## src/rtl/arb_pkg.sv

```systemverilog
// Shared types and constants for the instruction/data memory arbiter.
package arb_pkg;

  // Arbiter sequencing: wait for a request, run the access, pulse completion.
  typedef enum logic [1:0] {
    IDLE = 2'd0,
    BUSY = 2'd1,
    RESP = 2'd2
  } arb_state_e;

  // Which requester owns the transaction in flight.
  typedef enum logic {
    GNT_I = 1'b0,
    GNT_D = 1'b1
  } gnt_e;

  localparam int MEM_LATENCY_DEFAULT = 4;
  localparam int CNT_W               = 4;

endpackage

```

## src/rtl/mem_arbiter_lat_counter.sv

```systemverilog
// Access-latency down-counter: loaded at grant, counts down while the
// memory access runs, and flags when the final access cycle is reached.
module lat_counter
  import arb_pkg::*;
(
  input  logic             clk,
  input  logic             rst_n,
  input  logic             load_i,
  input  logic             dec_i,
  input  logic [CNT_W-1:0] load_val_i,
  output logic             zero_o
);

  logic [CNT_W-1:0] cnt_q;
  logic [CNT_W-1:0] cnt_d;

  // Load has priority; decrement saturates at zero.
  always_comb begin
    cnt_d = cnt_q;
    if (load_i) begin
      cnt_d = load_val_i;
    end else if (dec_i && (cnt_q != '0)) begin
      cnt_d = cnt_q - CNT_W'(1);
    end
  end

  // Counter register, cleared asynchronously so an abandoned access leaves no residue.
  always_ff @(posedge clk or negedge rst_n) begin
    if (!rst_n) begin
      cnt_q <= '0;
    end else begin
      cnt_q <= cnt_d;
    end
  end

  assign zero_o = (cnt_q == '0);

endmodule

```

## src/rtl/mem_arbiter.sv

```systemverilog
// Two-port arbiter sharing one fixed-latency memory between an instruction
// fetch port and a data port. One transaction at a time: grant in IDLE,
// MEM_LATENCY access cycles in BUSY, a single completion cycle in RESP.
// Handshake: a requester raises req and holds it until its valid pulses;
// the valid pulse lasts one cycle and rdata is meaningful while it is high.
module mem_arbiter
  import arb_pkg::*;
#(
  parameter int MEM_LATENCY = MEM_LATENCY_DEFAULT
) (
  input  logic        clk,
  input  logic        rst_n,
  input  logic        i_req,
  input  logic [15:0] i_addr,
  output logic [15:0] i_rdata,
  output logic        i_valid,
  input  logic        d_req,
  input  logic        d_wr,
  input  logic [15:0] d_addr,
  input  logic [15:0] d_wdata,
  output logic [15:0] d_rdata,
  output logic        d_valid,
  output logic        mem_en,
  output logic        mem_wr,
  output logic [15:0] mem_addr,
  output logic [15:0] mem_wdata,
  input  logic [15:0] mem_rdata,
  output logic        stall
);

  localparam logic [CNT_W-1:0] LOAD_VAL = CNT_W'(MEM_LATENCY - 1);

  arb_state_e  state_q;
  gnt_e        gnt_q;
  gnt_e        last_gnt_q;
  gnt_e        gnt_sel;
  logic        req_any;
  logic        cnt_load;
  logic        cnt_dec;
  logic        cnt_zero;
  logic        mem_en_q;
  logic        mem_wr_q;
  logic [15:0] mem_addr_q;
  logic [15:0] mem_wdata_q;
  logic [15:0] i_rdata_q;
  logic [15:0] d_rdata_q;
  logic        i_valid_q;
  logic        d_valid_q;

  // Data port wins unless both ask and data had the previous grant,
  // which keeps a continuously requesting data port from starving fetches.
  always_comb begin
    req_any = i_req | d_req;
    gnt_sel = GNT_I;
    if (d_req && !(i_req && (last_gnt_q == GNT_D))) begin
      gnt_sel = GNT_D;
    end
  end

  assign cnt_load = (state_q == IDLE) && req_any;
  assign cnt_dec  = (state_q == BUSY);

  lat_counter u_lat_counter (
    .clk        (clk),
    .rst_n      (rst_n),
    .load_i     (cnt_load),
    .dec_i      (cnt_dec),
    .load_val_i (LOAD_VAL),
    .zero_o     (cnt_zero)
  );

  // Arbiter FSM with registered memory-side and requester-side outputs.
  always_ff @(posedge clk or negedge rst_n) begin
    if (!rst_n) begin
      state_q     <= IDLE;
      gnt_q       <= GNT_I;
      last_gnt_q  <= GNT_I;
      mem_en_q    <= 1'b0;
      mem_wr_q    <= 1'b0;
      mem_addr_q  <= '0;
      mem_wdata_q <= '0;
      i_rdata_q   <= '0;
      d_rdata_q   <= '0;
      i_valid_q   <= 1'b0;
      d_valid_q   <= 1'b0;
    end else begin
      i_valid_q <= 1'b0;
      d_valid_q <= 1'b0;
      case (state_q)
        IDLE: begin
          if (req_any) begin
            state_q    <= BUSY;
            gnt_q      <= gnt_sel;
            last_gnt_q <= gnt_sel;
            mem_en_q   <= 1'b1;
            if (gnt_sel == GNT_D) begin
              mem_wr_q    <= d_wr;
              mem_addr_q  <= d_addr;
              mem_wdata_q <= d_wdata;
            end else begin
              mem_wr_q    <= 1'b0;
              mem_addr_q  <= i_addr;
              mem_wdata_q <= '0;
            end
          end
        end
        BUSY: begin
          // Final access cycle: memory read data is stable now.
          if (cnt_zero) begin
            state_q  <= RESP;
            mem_en_q <= 1'b0;
            mem_wr_q <= 1'b0;
            if (gnt_q == GNT_D) begin
              d_valid_q <= 1'b1;
              if (!mem_wr_q) begin
                d_rdata_q <= mem_rdata;
              end
            end else begin
              i_valid_q <= 1'b1;
              i_rdata_q <= mem_rdata;
            end
          end
        end
        RESP: begin
          state_q <= IDLE;
        end
        default: begin
          state_q <= IDLE;
        end
      endcase
    end
  end

  assign mem_en    = mem_en_q;
  assign mem_wr    = mem_wr_q;
  assign mem_addr  = mem_addr_q;
  assign mem_wdata = mem_wdata_q;
  assign i_rdata   = i_rdata_q;
  assign d_rdata   = d_rdata_q;
  assign i_valid   = i_valid_q;
  assign d_valid   = d_valid_q;

  // A requester is stalled from raising req until its completion pulse.
  assign stall = (i_req & ~i_valid_q) | (d_req & ~d_valid_q);

endmodule

```

## config.mk

```make
export PLATFORM = ihp-sg13g2
export DESIGN_NAME = mem_arbiter
export DESIGN_NICKNAME = d
export VERILOG_FILES = /design/src/rtl/arb_pkg.sv /design/src/rtl/mem_arbiter_lat_counter.sv /design/src/rtl/mem_arbiter.sv
export SDC_FILE = /design/constraint.sdc
export NUM_CORES = 1
export LEC_CHECK = 0
export BUFFER_PORTS_ARGS = -buffer_cell sg13g2_buf_2
export CAP_MARGIN = 20
export CORE_MARGIN = 35
export CORE_UTILIZATION = 31
export CTS_CLUSTER_DIAMETER = 120
export DETAILED_ROUTE_END_ITERATION = 6
export REMOVE_ABC_BUFFERS = 1
export SYNTH_ARGS = -nofsm -noshare
export SYNTH_HDL_FRONTEND = slang
export SYNTH_SLANG_ARGS = --single-unit
export TNS_END_PERCENT = 10
```

## constraint.sdc

```tcl
create_clock -name clk -period 1.15 [get_ports clk]
set_input_delay 0.115 -clock clk [delete_from_list [all_inputs] [get_ports clk]]
set_output_delay 0.115 -clock clk [all_outputs]
set_load 0.02 [all_outputs]
```

* After elaboration in Yosys (flattened, before gate mapping) *
Index checks and enable logic that the tools add are counted.

storage, ports and cells
  flip-flop bits (word level) = 75
  input port bits = 69
  output and inout port bits = 69
  logic and storage cells = 58

operators by class
  $add $sub $neg = 1
  equal/unequal tests = 3
  mux-type cells = 20
  bitwise logic cells = 8
  reductions and logical operators = 15

operators by type and width
  kind                                                  number
  two-way mux 16 bit                                    2
  two-way mux 1 bit                                     11
  two-way mux 4 bit                                     2
  AND reduction 3 bit                                   2
  logical AND 1 bit                                     4
  logical NOT 4 bit                                     1
  two-way mux 2 bit                                     2
  != test 2 bit (second input constant)                 2
  NOT 1 bit                                             4
  one-hot mux 1 bit (2 select lines)                    2
  one-hot mux 2 bit (2 select lines)                    1
  AND reduction 2 bit                                   2
  AND reduction 4 bit                                   1
  nonzero test 2 bit                                    2
  nonzero test 4 bit                                    1
  subtractor 4 x 1 -> 4 bit (second input constant)     1
  bitwise AND 1 bit                                     2
  equality test 2 x 1 -> 1 bit (second input constant)  1
  logical NOT 2 bit                                     1
  bitwise OR 1 bit                                      2
  logical NOT 1 bit                                     1

* Longest topological paths before layout *
Gate-level depths: netlist (run 1).

  depth in word-level cells = 7
  depth in mapped cells = 6

* By module *
Synthesis (run 1) repeated with hierarchy kept, for this count alone.

second synthesis, totals
  cells, all modules = 305
  area total of the unflattened synthesis = 6113.9 µm²

modules (own cells, without submodules)
  module       instances  cells an instance  area each (µm²)  seq. area each (µm²)
  mem_arbiter  1          281                5711.1           3478.2
  lat_counter  1          24                 402.8            196.0

* Least setup slack after synthesis (run 1) *
No wires, ideal clock.

  kind = flip-flop to flip-flop
  start point = reg u_lat_counter.cnt_q[2]
  end point = reg i_rdata_q[10] (netlist: i_rdata[10])
  library setup time = 119 ps
  data arrival time = 899 ps
  data required time = 1031 ps
  slack = 132 ps
  cell stages (with the launch flop) = 7
  buffers on the path = 2
  period minus slack after synthesis = 1018 ps
  cells stage by stage = dfrbpq_1 > nor2_2 > nand2b_1 > or4_2 > buf_8 > buf_8 > mux2_1

on the way
  longest elaborated chain between the ends = 2

ends and longest elaborated chain
  item                           line                           RTL
  from (decl)                    mem_arbiter_lat_counter.sv:14  logic [CNT_W-1:0] cnt_q;
  from (signal assigned)         mem_arbiter_lat_counter.sv:32  cnt_q <= cnt_d;
  logical NOT 4 bit              mem_arbiter_lat_counter.sv:36  assign zero_o = (cnt_q == '0);
  AND reduction 3 bit (no line)  --
  to (signal assigned)           mem_arbiter.sv:120             i_rdata_q <= mem_rdata;
  to (decl)                      mem_arbiter.sv:45              logic [15:0] i_rdata_q;

No other way between the ends.
A chain may end at the register's enable or synchronous reset.

* Final worst setup path (run 1) *
  start point = reg state_q[1]
  end point = reg d_rdata_q[8] (netlist: d_rdata[8])

on the way
  longest elaborated chain between the ends = 2

ends and longest elaborated chain
  item                           line                RTL
  from (decl)                    mem_arbiter.sv:33   arb_state_e state_q;
  from (signal assigned)         mem_arbiter.sv:75   state_q <= IDLE;
  from (signal assigned)         mem_arbiter.sv:92   state_q <= BUSY;
  from (signal assigned)         mem_arbiter.sv:110  state_q <= RESP;
  equality test 2 x 1 -> 1 bit   mem_arbiter.sv:89   case (state_q)
  AND reduction 4 bit (no line)  --
  to (signal assigned)           mem_arbiter.sv:116  d_rdata_q <= mem_rdata;
  to (decl)                      mem_arbiter.sv:46   logic [15:0] d_rdata_q;

No other way between the ends.

==> impl_metrics.csv, run 1 <==
group,metric,value,unit
run_status,status,"finished, violations left",
run_status,violations,"max-fanout violations",
route,wl_metal2,9.49,mm
clock_network,cts_tree,"done",
synthesis,synth_area_leader_cell,"dfrbpq_1",
route,wl_metal4,626,µm
clock_network,htreeDepth,4,
finish,fin_cells,522,
synthesis,synth_top_area_share,64.4,%
finish,post-route-util,48.1,%
route,drt-initial-drc-count,231,
synthesis,synth_common_cells,"dfrbpq_1, nand2_1, inv_1",
global_routing,antenna_found_initial,0,
synthesis,yosys_most_used_dff,"dfrbpq_1",
synthesis,netlist_area,0.00571,mm²
timing,postLayoutSetupSlackWorst,41.4,ps
synthesis,syn_inst,275,
floorplanning,core,0.0179,mm²
finish,nNetsFinal,588,
setup_path,endpoint_kind,"flop",
synthesis,yosysMostFrequentCell,"dfrbpq_1",
clock_network,cts.sinks,75,
synthesis,ys_ff_latch,75,
timing,fmax,902,MHz
route,vias,2802,
placement,place_congestion,0.541,
setup_path,reg2reg_depth,5,
finish,drive_gt1_share,34.7,%
floorplanning,ios,138,
global_routing,grt_pass1_wl,23.0,mm
clock_network,cts_made_buffers,17,
setup_path,rr_endpoint,"d_rdata[8]",
synthesis,ys_seq_area_share,64.4,%
route,first_pass_iters,4,
floorplanning,die_h,206,µm
finish,diodes,0,
timing,worst_pin_slew,242,ps
timing,setup_viol,0,
synthesis,syn_avg_cell_area,20.8,µm²
setup_path,arrival,1320,ps
global_routing,grt_overflow,0,
placement,dpl.hpwl,12.6,mm
power_and_ir_drop,p_leak,656,nW
setup_path,critPathLaunchType,"flop",
global_routing,grt_usage,5.10,%
floorplanning,die-area,0.0423,mm²
timing,post-route-min-period,1110,ps
placement,io_buffers,137,
synthesis,synth_area_leaders,"dfrbpq_1, mux2_1, nand2_1, inv_1, o21ai_1",
setup_path,critPathMaxFanout,7,
timing,drv_fanout,1,
setup_path,crit_chain,"nand2b_2 -> nor3_2 -> nand4_1 -> buf_4 -> mux2_1",
timing,period_share,96.4,%
floorplanning,row_count,35,
timing,rsz0062_at_grt,"no",
setup_path,crit_required,1360,ps
finish,nFillCells,1001,
timing,relSlewSlack,90.4,%
power_and_ir_drop,vdd_drop_max,10300,µV
timing,fin_worst_skew,6.47,ps
setup_path,endpoint,"d_rdata[8]",
timing,maxSlewViolCount,0,
floorplanning,start_util,31.9,%
placement,dp_slack,50.6,ps
route,wl_metal3,6.11,mm
synthesis,synth_cell_types,25,
clock_network,path_clk_slew,30,ps
power_and_ir_drop,pwr_density_cell,1230,mW/mm²
route,wl_per_cell,31.1,µm
floorplanning,tap_cells,0,
setup_path,path_delay_family,"simple AND/OR/NAND/NOR gates",
job,maxCapViolations,0,
timing,setup_tns,0,ps
placement,post-place-cells,435,
setup_path,crit_type,"reg -> reg",
setup_path,max_stage_delay,250,ps
floorplanning,die_x,206,µm
setup_path,path_buf_inv,1,
timing,holdWs,92.0,ps
clock_network,cts-root-buf,"buf_4",
setup_path,cp-startpoint,"state_q[1]",
timing,hold_viol_final,0,
route,wl,16.2,mm
finish,area_growth,50.9,%
route,routed_via_density,5.37,
synthesis,yosysWarnings,1,
setup_path,path_depth,5,
setup_path,cpMaxStageDelayCell,"nand4_1",
clock_network,cts_buffer_depth,2,
setup_path,timing.rr.start,"state_q[1]",
clock_network,clk_latency,330,ps
route,ant_nets,0,
hold_path,worst_hold_path_type,"in -> async",
global_routing,grt_pass1_vias,2964,
setup_path,rrSetupSlack,40,ps
route,drc,0,
global_routing,grt_max_degree,17,
-- layer usage --
layer	share of wire [%]	global-route usage [%]
Metal2	58	14.2
Metal3	38	6.99
Metal4	3.9	0
Metal5	0.031	0
-- area by class of cell --
class / instances / area [µm²] / share of cell area [%]
Timing Repair Buffer: 240 / 2670 / 31.0
Clock inverter: 5 / 27.2 / 0.316
Inverter: 36 / 196 / 2.27
Sequential cell: 75 / 3670 / 42.6
Clock buffer: 17 / 392 / 4.55
Multi-Input combinational cell: 149 / 1660 / 19.2
-- where the power goes --
group	switching (mW)	internal (mW)
combinational	1.80	1.55
clock	0.676	1.06
sequential	0.398	5.13
-- worst reg2reg max path, delay by kind of cell (launching register included) --
family | cells | stage delay [ps]
multiplexers | 1 | 150
flip-flops | 1 | 180
buffers and inverters | 1 | 170
AND/OR/NAND/NOR | 3 | 490
-- per-stage QoR --
| step | total power, mW | instance area, µm² |
|---|---|---|
| global placement | 8.78 | 7130 |
| finish | 10.6 | 8620 |
| floorplan | 7.23 | 5520 |
| global route | 11.2 | 8620 |
| CTS | 10.7 | 8610 |
| detailed placement | 8.84 | 7130 |
-- layout by cell type (no fill, tap or decap) --
| cell type | n |
|---|---|
| or4_2 | 2 |
| a21o_1 | 1 |
| nand3b_1 | 1 |
| nand2_1 | 37 |
| nor2_2 | 1 |
| nand4_1 | 1 |
| mux2_2 | 6 |
| inv_1 | 41 |
| dlygate4sd3_1 | 65 |
| nor3_2 | 1 |
| and3_2 | 1 |
| nand2b_1 | 4 |
| and2_1 | 2 |
| buf_8 | 19 |
| o21ai_1 | 21 |
| nor2b_1 | 2 |
| nand3_1 | 3 |
| mux2_1 | 26 |
| nand2b_2 | 2 |
| buf_2 | 144 |
| buf_1 | 24 |
| buf_4 | 5 |
| nor2_1 | 4 |
| a21oi_1 | 17 |
| dfrbpq_1 | 75 |
| a22oi_1 | 16 |
| and3_1 | 1 |
-- registers in the layout, indices dropped and copies added (netlist names) --
name and cells:
state_q 2, i_valid 1, mem_en 1, mem_wr 1
u_lat_counter.cnt_q 4, d_rdata 16, d_valid 1, last_gnt_q 1
i_rdata 16, mem_addr 16, mem_wdata 16
-- what timing repair did --
action                     CTS  global route
hold buffers                65             0
hold endpoints to repair    65             0
resized for setup            0             2
setup endpoints to repair    0            12
setup buffers                0             0
-- cells by family (layout without fill, tap and decap cells) --
kind of cell           count (synthesis)  after routing  synth area share, %
AOI/OAI and AO/OA                     55             55                 9.30
buffers and inverters                 51            298                 6.71
DFF                                   75             75                 64.4
muxes                                 32             32                 10.4
and+or+nand+nor                       62             62                 9.28
-- worst min-delay path by stage --
stage          startpoint      endpoint  slack, ps  depth (start not counted)
2_1_floorplan       rst_n    d_rdata[0]        210                          0
3_3_place_gp   d_wdata[2]  mem_wdata[2]        280                          3
3_5_place_dp   d_wdata[2]  mem_wdata[2]        280                          3
4_1_cts             rst_n   d_rdata[10]         90                          2
5_1_grt             rst_n   d_rdata[10]         70                          2
6_report            rst_n   d_rdata[10]         90                          2
Note: power is estimated with default switching activity, not from simulation.
==> run 2, diff against run 1 <==
--- a/config.mk
+++ b/config.mk
@@ -7,6 +7,7 @@
 export LEC_CHECK = 0
 export BUFFER_PORTS_ARGS = -buffer_cell sg13g2_buf_2
 export CAP_MARGIN = 20
+export CORE_ASPECT_RATIO = 0.6
 export CORE_MARGIN = 35
 export CORE_UTILIZATION = 31
 export CTS_CLUSTER_DIAMETER = 120
@@ -14,5 +15,6 @@
 export REMOVE_ABC_BUFFERS = 1
 export SYNTH_ARGS = -nofsm -noshare
 export SYNTH_HDL_FRONTEND = slang
+export SYNTH_HIERARCHICAL = 1
 export SYNTH_SLANG_ARGS = --single-unit
 export TNS_END_PERCENT = 10
==> run 2 against run 1 <==
Compared with the run above: the run still ends with max-fanout violations unresolved; clock skew shrank 3.1 ps; sequential power grew 2%; power grew 16%; fmax shrank 0.50%; hold slack lost 74 ps.
==> impl_metrics.csv, run 2 <==
group,metric,value,unit
clock_network,cts_buffer_depth,2,
setup_path,max_stage_delay,180,ps
synthesis,yosysWarnings,4,
finish,drive_gt1_share,35.0,%
power_and_ir_drop,vdd_drop_max,15400,µV
route,vias,3092,
synthesis,synth_top_area_share,60.1,%
timing,drv_fanout,1,
finish,final_common_cell,"buf_2",
timing,fmax,898,MHz
finish,diodes,0,
placement,dpl.hpwl,14.7,mm
power_and_ir_drop,p_seq_share,45.8,%
clock_network,path_clk_slew,30,ps
synthesis,synth_common_cells,"dfrbpq_1, inv_1, o21ai_1",
global_routing,grt_pass1_wl,25.6,mm
synthesis,ys_seq_area_share,60.1,%
power_and_ir_drop,p_sw,3.36,mW
route,wl_per_cell,33.5,µm
finish,fin_cells,540,
setup_path,reg2reg_depth,6,
run_status,status,"finished, violations left",
placement,dpl_cell_area,0.00770,mm²
floorplanning,row_count,28,
finish,nNetsFinal,606,
floorplanning,start_util,31.9,%
route,drt-initial-drc-count,236,
timing,worst_pin_slew,210,ps
clock_network,cts_tree,"done",
placement,io_buffers,137,
timing,relSlewSlack,91.6,%
setup_path,crit_required,1330,ps
floorplanning,die-area,0.0449,mm²
route,first_pass_iters,4,
route,topRoutingLayerUsed,"Metal4",
clock_network,cts_made_buffers,17,
hold_path,worst_hold_path_type,"in -> reg",
finish,nFillCells,1118,
setup_path,critPathMaxFanout,8,
route,wl_metal3,8.09,mm
power_and_ir_drop,pwr-share-clk,24.1,%
global_routing,grt_max_degree,17,
job,maxCapViolations,0,
setup_path,arrival,1290,ps
route,ant_nets,0,
setup_path,cpMaxStageDelayCell,"dfrbpq_1",
finish,multi_input_area,0.00202,mm²
floorplanning,die_x,251,µm
timing,hold_viol_final,0,
timing,maxSlewViolCount,0,
run_status,violations,"max-fanout violations",
placement,post-place-cells,481,
power_and_ir_drop,finalPower,12.3,mW
clock_network,htreeDepth,4,
timing,rsz0062_at_grt,"yes",
route,wl_metal4,281,µm
timing,post-route-min-period,1110,ps
finish,regArea,0.00367,mm²
timing,period_share,96.9,%
synthesis,yosysMostFrequentCell,"dfrbpq_1",
power_and_ir_drop,pwr-share-comb,30.1,%
synthesis,yosys_most_used_dff,"dfrbpq_1",
global_routing,grt_overflow,0,
global_routing,antenna_found_initial,0,
timing,setup_tns,0,ps
hold_path,min_from,"i_addr[14]",
setup_path,crit_type,"reg -> reg",
setup_path,endpoint_kind,"flop",
clock_network,cts.sinks,75,
synthesis,synth_cell_types,32,
hold_path,min_path_cells,3,
synthesis,netlist_area,0.00611,mm²
setup_path,path_buf_inv,2,
setup_path,path_delay_family,"simple AND/OR/NAND/NOR gates",
global_routing,grt_usage,5.32,%
global_routing,grt_pass1_vias,3344,
setup_path,crit_chain,"nor4_2 -> nand3b_1 -> nor3_2 -> buf_2 -> buf_8 -> mux2_2",
finish,area_growth,48.2,%
power_and_ir_drop,intPower,8.97,mW
floorplanning,core,0.0192,mm²
finish,layout_common_cells,"buf_2, dfrbpq_1, inv_1, buf_1, o21ai_1",
setup_path,critPathLaunchType,"flop",
power_and_ir_drop,p_leak,703,nW
power_and_ir_drop,p_sw_share,27.2,%
setup_path,rrSetupSlack,40,ps
route,wl_metal2,9.74,mm
floorplanning,tap_cells,0,
route,routed_via_density,5.73,
synthesis,synth_area_leader_cell,"dfrbpq_1",
finish,post-route-util,47.3,%
finish,design_area,0.00906,mm²
synthesis,syn_avg_cell_area,20.0,µm²
synthesis,synth_area_leaders,"dfrbpq_1, mux2_1, o21ai_1, a221oi_1, inv_1",
placement,dp_slack,-39.4,ps
timing,setup_viol,0,
floorplanning,die_h,179,µm
timing,postLayoutSetupSlackWorst,35.8,ps
route,drc,0,
placement,place_congestion,0.569,
hold_path,min_to,"mem_addr[14]",
setup_path,timing.rr.start,"u_lat_counter/cnt_q[2]",
floorplanning,ios,138,
synthesis,syn_inst,305,
route,wl,18.1,mm
clock_network,clk_latency,290,ps
setup_path,rr_endpoint,"d_rdata[3]",
power_and_ir_drop,pwr_density_cell,1360,mW/mm²
timing,fin_worst_skew,3.35,ps
clock_network,cts-root-buf,"buf_8",
timing,holdWs,18.2,ps
synthesis,ys_ff_latch,75,
[run 2: timing repair]
| action | CTS | global route |
|---|---|---|
| gates resized for setup | 0 | 4 |
| endpoints found under the hold margin | 29 | 5 |
| setup buffers | 2 | 2 |
| endpoints found under the setup margin | 19 | 32 |
| pin swaps | 4 | 4 |
| hold buffers | 29 | 4 |
[run 2: worst max-delay path by stage]
stage | startpoint | end | slack (ps) | depth (start not counted)
2_1_floorplan | u_lat_counter/cnt_q[1] | d_rdata[0] | -340 | 4
3_3_place_gp | u_lat_counter/cnt_q[0] | d_rdata[11] | -30 | 5
3_5_place_dp | u_lat_counter/cnt_q[0] | d_rdata[11] | -40 | 5
4_1_cts | u_lat_counter/cnt_q[1] | i_rdata[10] | -5 | 5
5_1_grt | u_lat_counter/cnt_q[2] | d_rdata[2] | -40 | 6
6_report | u_lat_counter/cnt_q[2] | d_rdata[3] | 40 | 6
[run 2: power by group through the flow]
stage	sequential [mW]	combinational, mW	clock (mW)
after detailed placement	5.68	3.66	0
final	5.64	3.71	2.96
after floorplan	6.21	1.29	0
after CTS	5.66	3.75	3.02
after global routing	5.75	4.06	3.13
after global placement	5.66	3.61	0
[run 2: cells by family after synthesis]
logic type	Yosys count	synth area share, %
flip-flops	75	60.1
multiplexers	33	9.97
AO/OA/AOI/OAI	73	12.8
buffers and inverters	60	6.71
other	2	0.237
AND/OR/NAND/NOR	62	10.2
[run 2: layer usage]
metal | vias to the layer above | track usage [%]
Metal1 | 1601 | -
Metal2 | 1451 | 13.1
Metal4 | 0 | 0
Metal5 | - | 0
Metal3 | 40 | 8.62
[run 2: layout make-up]
cell class | instances | share of cell area, %
clock buffer | 17 | 8.27
clock inverter | 5 | 0.300
inverter | 38 | 2.28
multi-input combinational | 168 | 22.3
sequential | 75 | 40.5
tie | 4 | 0.320
timing repair buffer | 233 | 26.0
[run 2: tightest hold or removal path, delay by kind of cell]
| family | cells | cell delay (ps) |
|---|---|---|
| AOI/OAI and AO/OA | 2 | 100 |
| buffers and inverters | 1 | 60 |
==> run 3, diff against run 2 <==
--- a/config.mk
+++ b/config.mk
@@ -10,11 +10,12 @@
 export CORE_ASPECT_RATIO = 0.6
 export CORE_MARGIN = 35
 export CORE_UTILIZATION = 31
+export CTS_BUF_LIST = sg13g2_buf_2 sg13g2_buf_4 sg13g2_buf_8
 export CTS_CLUSTER_DIAMETER = 120
 export DETAILED_ROUTE_END_ITERATION = 6
 export REMOVE_ABC_BUFFERS = 1
+export SKIP_LAST_GASP = 1
 export SYNTH_ARGS = -nofsm -noshare
 export SYNTH_HDL_FRONTEND = slang
-export SYNTH_HIERARCHICAL = 1
 export SYNTH_SLANG_ARGS = --single-unit
 export TNS_END_PERCENT = 10
==> run 3 against run 2 <==
Compared with the run above: the run still ends with max-fanout violations unresolved; power down 14%; cell count is 15% lower; clock skew increased by 2.3 ps; combinational power is 13% lower; clock power is 40% lower; global-route usage shrank 0.63 points; hold slack improved by 34 ps; count of clock-buffer cells in the layout unchanged; non-clock buffer count is 56 lower; sequential cell count unchanged; critical path depth shrank 1; fmax rose by 4.4%; critical path type unchanged; critical endpoint is now i_rdata[3]; largest power group unchanged; highest routed layer unchanged.
==> impl_metrics.csv, run 3 (synthesis gave the netlist of run 1 again) <==
group,metric,value,unit
route,wl_metal3,7.69,mm
setup_path,endpoint_kind,"flop",
route,vias,2522,
timing,relSlewSlack,89.9,%
global_routing,antenna_found_initial,0,
placement,dp_slack,3.56,ps
clock_network,path_clk_slew,30,ps
placement,io_buffers,137,
clock_network,cts-root-buf,"buf_8",
finish,final_common_cell,"buf_2",
timing,holdWs,52.6,ps
floorplanning,core,0.0178,mm²
floorplanning,tap_cells,0,
run_status,violations,"max-fanout violations",
setup_path,crit_chain,"nor2_2 -> nand2b_1 -> or4_2 -> buf_2 -> mux2_1",
placement,place_congestion,0.564,
global_routing,grt_usage,4.69,%
setup_path,path_buf_inv,1,
placement,dpl_cell_area,0.00710,mm²
timing,fmax,937,MHz
route,drc,0,
power_and_ir_drop,p_seq_share,52.4,%
setup_path,cpMaxStageDelayCell,"or4_2",
setup_path,max_stage_delay,260,ps
global_routing,grt_overflow,0,
clock_network,htreeDepth,4,
finish,nNetsFinal,525,
power_and_ir_drop,p_sw,2.89,mW
setup_path,crit_type,"reg -> reg",
global_routing,grt_pass1_wl,21.8,mm
run_status,status,"finished, violations left",
job,maxCapViolations,0,
timing,period_share,92.8,%
finish,area_growth,32.0,%
clock_network,cts.sinks,75,
timing,worst_pin_slew,254,ps
placement,dpl.hpwl,12.9,mm
timing,setup_viol,0,
route,wl,15.2,mm
route,first_pass_iters,4,
setup_path,critPathLaunchType,"flop",
timing,hold_viol_final,0,
clock_network,cts_made_buffers,17,
setup_path,critPathMaxFanout,8,
floorplanning,ios,138,
route,wl_metal2,7.48,mm
finish,layout_common_cells,"buf_2, dfrbpq_1, inv_1",
floorplanning,die_x,245,µm
power_and_ir_drop,intPower,7.65,mW
clock_network,cts_hold_buf,0,
timing,maxSlewViolCount,0,
finish,diodes,0,
clock_network,cts_tree,"done",
floorplanning,die-area,0.0429,mm²
power_and_ir_drop,vdd_drop_max,27900,µV
clock_network,clk_latency,230,ps
finish,design_area,0.00754,mm²
hold_path,worst_hold_path_type,"in -> reg",
timing,fin_worst_skew,5.69,ps
setup_path,path_delay_family,"simple AND/OR/NAND/NOR gates",
route,drt-initial-drc-count,118,
power_and_ir_drop,p_sw_share,27.4,%
timing,postLayoutSetupSlackWorst,83.0,ps
global_routing,grt_max_degree,17,
timing,post-route-min-period,1070,ps
power_and_ir_drop,p_leak,693,nW
setup_path,arrival,1170,ps
route,routed_via_density,5.49,
timing,drv_fanout,1,
route,wl_metal4,81,µm
power_and_ir_drop,pwr_density_cell,1400,mW/mm²
finish,drive_gt1_share,38.3,%
timing,rsz0062_at_grt,"yes",
finish,post-route-util,42.3,%
clock_network,cts_buffer_depth,2,
route,wl_per_cell,33.2,µm
power_and_ir_drop,pwr-share-clk,16.9,%
global_routing,grt_pass1_vias,2825,
route,ant_nets,0,
power_and_ir_drop,pwr-share-comb,30.7,%
floorplanning,die_h,175,µm
timing,setup_tns,0,ps
floorplanning,row_count,27,
floorplanning,start_util,32.0,%
setup_path,crit_required,1260,ps
## run 3: cell types whose count changed in the layout (fill, tap and decap cells not counted), moves of 5 or more
cell and delta:
dlygate4sd3_1 -33, nand2_1 +33, buf_1 -14, and2_1 -15, a21oi_1 +16, buf_16 -16, buf_2 -5, nand4_1 -17
a221oi_1 -16, o21ai_1 -17, buf_8 +13
## run 3: layout make-up
class	instances	area (µm²)
Timing Repair Buffer	177	1590
Inverter	36	196
Multi-Input combinational cell	149	1650
Clock buffer	17	401
Fill cell	1089	10300
Sequential cell	75	3670
Clock inverter	5	27.2
## run 3: routing by layer
layer   track usage, %  part of all wire [%]  vias up
Metal5               0                     0        -
Metal2            10.1                    49     1173
Metal3            8.73                    50       13
Metal4               0                  0.53        0
Metal1               -                     -     1336
## run 3: worst paths after layout
kind,cells after the start,start,to,slack (ps)
worst max-delay path,5,u_lat_counter.cnt_q[2],i_rdata[3],80
worst min-delay path,3,d_wdata[7],mem_wdata[7],50
worst max register to register,5,u_lat_counter.cnt_q[2],i_rdata[3],80
worst min register to register,2,mem_wdata[10],mem_wdata[10],300
max in group asynchronous,3,rst_n,mem_addr[1],600
min in group asynchronous,1,rst_n,i_rdata[13],140
## run 3: power by group through the flow
stage / Clock, mW / Sequential (mW) / Combinational, mW
2_1_floorplan: 0 / 6.09 / 1.14
3_3_place_gp: 0 / 5.54 / 3.25
3_5_place_dp: 0 / 5.55 / 3.31
4_1_cts: 1.83 / 5.55 / 3.30
5_1_grt: 1.93 / 5.63 / 3.52
6_report: 1.78 / 5.52 / 3.23
## run 3: timing repair
item	4_1_cts	5_1_grt
setup buffers	0	1
pin swaps	0	1
gates resized for setup	1	0
endpoints found under the setup margin	1	19
## run 3: worst register-to-register path: cells and delay by family, from the launching register on
kind,cells,stage delay [ps]
multiplexers,1,160
AND/OR/NAND/NOR,3,440
buffers and inverters,1,160
flip-flops,1,200
## run 3: stage by stage
stage	cells	total power, mW
floorplan	260	7.23
global placement	436	8.79
detailed placement	436	8.86
CTS	458	10.7
global route	459	11.1
finish	459	10.5
